### config.mk
export PLATFORM = ihp-sg13g2
export DESIGN_NAME = mc_control_fsm
export DESIGN_NICKNAME = d
export VERILOG_FILES = /design/src/rtl/mc_control_fsm.sv
export SDC_FILE = /design/constraint.sdc
export NUM_CORES = 1
export LEC_CHECK = 0
export BUFFER_PORTS_ARGS = -buffer_cell sg13g2_buf_4
export CORE_ASPECT_RATIO = 1.4
export CORE_MARGIN = 30
export CORE_UTILIZATION = 50
export CTS_BUF_LIST = sg13g2_buf_16
export DETAILED_ROUTE_END_ITERATION = 7
export PLACE_DENSITY = 0.75
export SETUP_SLACK_MARGIN = 0.15
export SYNTH_ARGS = -nofsm -noshare
export SYNTH_HDL_FRONTEND = slang
export SYNTH_SLANG_ARGS = --single-unit
### constraint.sdc
create_clock -name clk -period 1.5 [get_ports clk]
set_clock_uncertainty 0.1 [all_clocks]
set_input_delay 0 -clock clk [delete_from_list [all_inputs] [get_ports clk]]
set_output_delay 0 -clock clk [all_outputs]
set_load 0.005 [all_outputs]
### src/rtl/mc_control_fsm.sv
// Multicycle MIPS control unit: sequences each instruction through its states,
// drives ALU/datapath controls from a one-hot latched opcode, counts retired instructions.
module mc_control_fsm #(
  parameter int CNT_W = 32
) (
  input  logic             clk,
  input  logic             rst,
  input  logic [5:0]       op,
  input  logic [5:0]       funct,
  input  logic             zero,
  output logic             iord,
  output logic             memwrite,
  output logic             irwrite,
  output logic             regdst,
  output logic             memtoreg,
  output logic             regwrite,
  output logic             alusrca,
  output logic [1:0]       alusrcb,
  output logic             extop,
  output logic [2:0]       aluop,
  output logic [1:0]       pcsrc,
  output logic             pcen,
  output logic             illegal,
  output logic [CNT_W-1:0] instret
);

  typedef enum logic [3:0] {
    S_FETCH, S_DECODE, S_MEMADR, S_MEMREAD, S_MEMWB, S_MEMWRITE,
    S_RTEXE, S_RTWB, S_IEXE, S_IWB, S_BRANCH, S_JUMP
  } state_t;

  typedef struct packed {
    logic lw, sw, beq, j, addi, ori, lui, add, sub, or_, slt;
  } instr_t;

  typedef struct packed {
    logic       iord, memwrite, irwrite, regdst, memtoreg, regwrite, alusrca;
    logic [1:0] alusrcb;
    logic       extop;
    logic [2:0] aluop;
    logic [1:0] pcsrc;
    logic       pcwrite, branch;
  } ctrl_t;

  localparam logic [2:0] ALU_ADD = 3'b010;
  localparam logic [2:0] ALU_SUB = 3'b110;
  localparam logic [2:0] ALU_OR  = 3'b001;
  localparam logic [2:0] ALU_LUI = 3'b000;
  localparam logic [2:0] ALU_SLT = 3'b111;
  localparam logic [CNT_W-1:0] CNT_ONE = {{(CNT_W-1){1'b0}}, 1'b1};

  state_t           r_state;
  instr_t           r_instr;
  ctrl_t            r_ctrl;
  logic [CNT_W-1:0] r_instret;

  state_t w_next;
  instr_t w_next_instr;
  instr_t w_dec;
  logic   w_legal;
  logic   w_retire;
  ctrl_t  w_out;

  // Control word for a state; everything not named for a state stays 0.
  function automatic ctrl_t ctrl_for(input state_t s, input instr_t d);
    ctrl_t c;
    c = '0;
    case (s)
      S_FETCH: begin
        c.alusrcb = 2'b01;
        c.aluop   = ALU_ADD;
        c.irwrite = 1'b1;
        c.pcwrite = 1'b1;
      end
      S_DECODE: begin
        c.alusrcb = 2'b11;
        c.aluop   = ALU_ADD;
      end
      S_MEMADR: begin
        c.alusrca = 1'b1;
        c.alusrcb = 2'b10;
        c.aluop   = ALU_ADD;
      end
      S_MEMREAD: c.iord = 1'b1;
      S_MEMWB: begin
        c.memtoreg = 1'b1;
        c.regwrite = 1'b1;
      end
      S_MEMWRITE: begin
        c.iord     = 1'b1;
        c.memwrite = 1'b1;
      end
      S_RTEXE: begin
        c.alusrca = 1'b1;
        c.alusrcb = 2'b00;
        if (d.sub)      c.aluop = ALU_SUB;
        else if (d.or_) c.aluop = ALU_OR;
        else if (d.slt) c.aluop = ALU_SLT;
        else            c.aluop = ALU_ADD;
      end
      S_RTWB: begin
        c.regdst   = 1'b1;
        c.regwrite = 1'b1;
      end
      S_IEXE: begin
        c.alusrca = 1'b1;
        c.alusrcb = 2'b10;
        if (d.ori) begin
          c.aluop = ALU_OR;
          c.extop = 1'b1;
        end else if (d.lui) begin
          c.aluop = ALU_LUI;
          c.extop = 1'b1;
        end else begin
          c.aluop = ALU_ADD;
        end
      end
      S_IWB: c.regwrite = 1'b1;
      S_BRANCH: begin
        c.alusrca = 1'b1;
        c.alusrcb = 2'b00;
        c.aluop   = ALU_SUB;
        c.pcsrc   = 2'b01;
        c.branch  = d.beq;
      end
      S_JUMP: begin
        c.pcsrc   = 2'b10;
        c.pcwrite = d.j;
      end
      default: c = '0;
    endcase
    return c;
  endfunction

  always_comb begin
    w_dec     = '0;
    w_dec.lw  = (op == 6'b100011);
    w_dec.sw  = (op == 6'b101011);
    w_dec.beq = (op == 6'b000100);
    w_dec.j   = (op == 6'b000010);
    w_dec.addi = (op == 6'b001000);
    w_dec.ori = (op == 6'b001101);
    w_dec.lui = (op == 6'b001111);
    if (op == 6'b000000) begin
      w_dec.add = (funct == 6'b100000);
      w_dec.sub = (funct == 6'b100010);
      w_dec.or_ = (funct == 6'b100101);
      w_dec.slt = (funct == 6'b101010);
    end
    w_legal = |w_dec;
  end

  // op/funct only matter in DECODE; later states steer from the latch.
  always_comb begin
    w_next       = r_state;
    w_next_instr = r_instr;
    case (r_state)
      S_FETCH:  w_next = S_DECODE;
      S_DECODE: begin
        w_next_instr = w_dec;
        if (w_dec.lw || w_dec.sw)                             w_next = S_MEMADR;
        else if (w_dec.add || w_dec.sub || w_dec.or_ || w_dec.slt) w_next = S_RTEXE;
        else if (w_dec.beq)                                   w_next = S_BRANCH;
        else if (w_dec.addi || w_dec.ori || w_dec.lui)        w_next = S_IEXE;
        else if (w_dec.j)                                     w_next = S_JUMP;
        else                                                  w_next = S_FETCH;
      end
      S_MEMADR:  w_next = r_instr.lw ? S_MEMREAD : S_MEMWRITE;
      S_MEMREAD: w_next = S_MEMWB;
      S_RTEXE:   w_next = S_RTWB;
      S_IEXE:    w_next = S_IWB;
      default:   w_next = S_FETCH;
    endcase
  end

  assign w_retire = (r_state == S_MEMWB) || (r_state == S_MEMWRITE) ||
                    (r_state == S_RTWB)  || (r_state == S_IWB) ||
                    (r_state == S_BRANCH) || (r_state == S_JUMP);

  // Outputs are registered from the decode of the state being entered.
  always_ff @(posedge clk) begin
    if (rst) begin
      r_state   <= S_FETCH;
      r_instr   <= '0;
      r_ctrl    <= ctrl_for(S_FETCH, '0);
      r_instret <= '0;
    end else begin
      r_state <= w_next;
      r_instr <= w_next_instr;
      r_ctrl  <= ctrl_for(w_next, w_next_instr);
      if (w_retire) r_instret <= r_instret + CNT_ONE;
    end
  end

  // During reset selects show FETCH values while every enable is held low.
  always_comb begin
    w_out = r_ctrl;
    if (rst) begin
      w_out         = ctrl_for(S_FETCH, '0);
      w_out.irwrite = 1'b0;
      w_out.pcwrite = 1'b0;
    end
  end

  assign iord     = w_out.iord;
  assign memwrite = w_out.memwrite;
  assign irwrite  = w_out.irwrite;
  assign regdst   = w_out.regdst;
  assign memtoreg = w_out.memtoreg;
  assign regwrite = w_out.regwrite;
  assign alusrca  = w_out.alusrca;
  assign alusrcb  = w_out.alusrcb;
  assign extop    = w_out.extop;
  assign aluop    = w_out.aluop;
  assign pcsrc    = w_out.pcsrc;
  assign pcen     = w_out.pcwrite | (w_out.branch & zero);
  assign illegal  = ~rst & (r_state == S_DECODE) & ~w_legal;
  assign instret  = r_instret;

endmodule

==> results.md <==
- The run finished with clean final reports.
- Once detail routing completed, the nets flagged for antenna violations numbered 0.
- The synthesized design contains 56 register bits.
- The worst hold path terminates at r_instr[10].
- The first global-routing pass estimated 17.91 mm of wire.
- Among all flip-flop cells after synthesis, the most frequent one is sg13g2_dfrbpq_1.
- The beginning of the worst register-to-register path is instret[14].
- The actual transition at the worst max-transition pin is between 0.2 and 0.3 ns.
- The area of the placeable core is between 10000 and 15000 um^2.
- For this design the ratio of total power to cell area is between 400 and 500 nW/um^2.
- The tightest slew margin relative to the limit is roughly nine tenths.
- The number of DRC markers after the initial detailed-route iteration is 160.
- Tap insertion was completed with 0 tapcells.
- The maximum number of pins on one net before global-route repair is 9.
- The min-delay analysis places its worst path in the category input port to flip-flop.
- In this run, placement finished with an instance count of 494.
- The synthesized design spends more area on one cell type than any other, namely sg13g2_dfrbpq_1.
- The count of nets after finishing is roughly 550.
- The count of distinct cell types in the synthesized netlist is 31.
- The worst-case vdd ir drop is 0.004467 V.
- STA classifies the critical path endpoint as a flip-flop.
- The final cell utilization of the core is 71.24%.
- In this run the deepest clock path goes through 2 buffers.
- The startpoint of the lowest-slack hold path is op[3].
- The congestion estimate from routability-driven global placement came to between 0.5 and 0.6.
- Pin placement for this block handled 64 I/O pins.
- The effective utilization at floorplan is approximately 51%.
- The number of CTS-inserted buffers is 9.
- Data arrives at the worst endpoint at 1.42 ns.
- The detailed-router iteration count before antenna repair is 4.
- The number of cells traversed by the worst register-to-register path is 6.
- The share of the clock period used by the worst path is 98.19%.
- After detailed routing, the number of remaining DRC violations is 0.
- In this run the static leakage power is around 250 nW.
- The highest fanout seen on the critical path is 5.
- The residual overflow from global routing is 0.
- The average vias per placed instance is about 5.5.
- The count of port buffers added during placement is 63.
- 0 antenna diodes ended up in the layout.
- In this run the number of H-tree levels came out at 3.
- The warning count from the yosys run is 1.
- The width of the chip is between 150 and 200 um.
- After synthesis, the cell types taking the most area are sg13g2_dfrbpq_1 48%, sg13g2_nor2_1 6.6%, sg13g2_nor2b_1 4.2%, sg13g2_a21oi_1 4.0%, sg13g2_xnor2_1 3.6%.
- The wire length per cell is approximately 23 um.
- In the global route stage, overall resource usage came out at between 5 and 6%.
- For the worst-skew pair, the clock arrives at the later sink with an insertion delay of roughly 0.16 ns.
- Setup repair after global routing could not meet its margin everywhere.
- The total number of placement rows is 33.
- The final sum of negative setup slack is 0 ns.
- The total design power is 3.524 mW.
- The tree is rooted in a sg13g2_buf_16.
- After global routing, the most crowded layer is Metal2.
- TritonCTS built the clock tree.
- The worst setup path is launched from a flip-flop.
- The final layout contains routed wiring with a total length of approximately 12 mm.
- The final HPWL from detailed placement is slightly above 9 mm.
- Relative to the synthesized area, the layout overhead comes to 40.36%.
- The number of cells on the worst hold path is 4.
- The most common cell in the synthesized netlist is sg13g2_dfrbpq_1.
- After synthesis, the mean cell area works out to about 16 um^2.
- After synthesis the cells add up to between 5000 and 6000 um^2.
- The number of endpoints with negative hold slack in the final report came to 0.
- The synthesized instance count is 358.
- After clock tree synthesis, the clock-pin slew on the worst setup and hold paths is 0.02 ns.
- The max-slew violation count is 0.
- The startpoint-to-endpoint class of the critical path is flip-flop to flip-flop.
- Max-cap violations in this run came to 0.
- The via count of the first global-routing pass is 2734.
- The via count of the routed design is approximately 3000.
- In the synthesized netlist, the cells that appear most often are 56 x sg13g2_dfrbpq_1, 52 x sg13g2_nor2_1, 26 x sg13g2_nor2b_1.
- Setup violations remaining at the end of the flow were counted as 0.
- Subtracting the final worst setup slack from the clock period gives approximately 1.5 ns.
- Fill cells in the final layout number about 530.
- The register area share after synthesis is approximately half.
- Global routing consumed, on the Metal4 layer, 0% of the routing resources.
- STA puts the critical path data required time at ~1.4 ns.
- The peak clock frequency supported by timing is ~0.68 GHz.
- Global routing used about 17% of the available Metal2 tracks.
- The number of antenna violations at the first check in global routing is 0.
- In the global route stage, Metal3 resource usage came out at under 10%.
- The max-fanout violation count came to 0.
- The overall die height is ~190 um.
- The endpoint identified for the worst register-to-register timing path is instret[30].
- In the final layout, the share of cells above drive strength 1 is 22.22%.
- The share of the synthesized area in the top cell type is between 40 and 50%.
- The final standard cell count with taps included and fillers excluded is 540.
- The die covers roughly 28000 um^2.
- The setup check on the worst reg-to-reg path leaves a slack of about 0.027 ns.
- The clock drives 56 sinks.
-- routing by layer --
layer	vias up	wire length, um	share of wire [%]
Metal4	0	388	3.1
Metal2	1321	7582	61
Metal5	-	0	0
Metal1	1578	-	-
Metal3	77	4459	36
-- worst max-delay path, stage by stage, from the launching register on --
cell             delay (ns)
sg13g2_dfrbpq_1        0.23
sg13g2_nand2_2         0.09
sg13g2_or4_1           0.25
sg13g2_or4_1           0.21
sg13g2_buf_1           0.10
sg13g2_nor4_2          0.17
sg13g2_mux2_1          0.20
-- power breakdown --
group	switching (mW)	internal (mW)
registers	0.00341	2.03
clock network	0.424	0.884
logic	0.102	0.0756
-- cells by family after synthesis --
family	synth area share, %
AO/OA/AOI/OAI	7.948
XOR/XNOR	4.087
buffers and inverters	4.726
flip-flops	48.28
multiplexers	2.874
other	0.1277
AND/OR/NAND/NOR	31.96
-- cells in the final DEF (no fill, tap or decap), types with 16 or more instances in the layout --
cell,n
sg13g2_nor2b_1,26
sg13g2_dfrbpq_1,47
sg13g2_inv_1,21
sg13g2_nor3_1,16
sg13g2_nor2_1,51
sg13g2_buf_4,63
sg13g2_a21oi_1,21
sg13g2_nand2_1,18
sg13g2_buf_1,47
sg13g2_tiehi,56
-- what timing repair did --
action                                  CTS  global route
setup buffers                            13            15
endpoints found under the setup margin   20            42
gates resized for setup                  13            29
hold buffers                              3             0
endpoints found under the hold margin     4             0
pin swaps                                17            17
-- final cells by class --
cell class	instances	area, um^2	area share, %
clock buffer	9	408.2	5.118
tie	56	406.4	5.096
clock inverter	6	32.66	0.4095
timing repair buffer	131	1524	19.11
inverter	15	81.65	1.024
multi-input combinational	267	2763	34.65
sequential	56	2760	34.60
-- registers in the layout (all words and copies together), names as in the netlist --
| register | cells |
|---|---|
| r_instr | 3 |
| r_state | 4 |
| r_ctrl | 17 |
| instret | 32 |
-- stage by stage --
step           setup WS, ns  cell area (um^2)  hold slack [ns]
6_report            0.02708              7976          0.01744
5_1_grt            -0.01247              7976          0.03886
4_1_cts              0.1130              7738         0.009436
3_5_place_dp        0.08030              7091           0.1115
3_3_place_gp         0.1156              7091           0.1070
2_1_floorplan        0.1432              6093        -0.004274
-- how the worst max path moves through the flow --
stage,start,endpoint,slack [ns],depth (start not counted)
floorplan,instret[6],instret[26],0.14,6
global placement,r_state[3],instret[7],0.12,6
detailed placement,instret[7],instret[22],0.08,6
CTS,instret[7],instret[31],0.11,6
global route,instret[14],instret[31],-0.01,6
finish,instret[14],instret[30],0.03,6
Power figures use the tool's default switching activity.
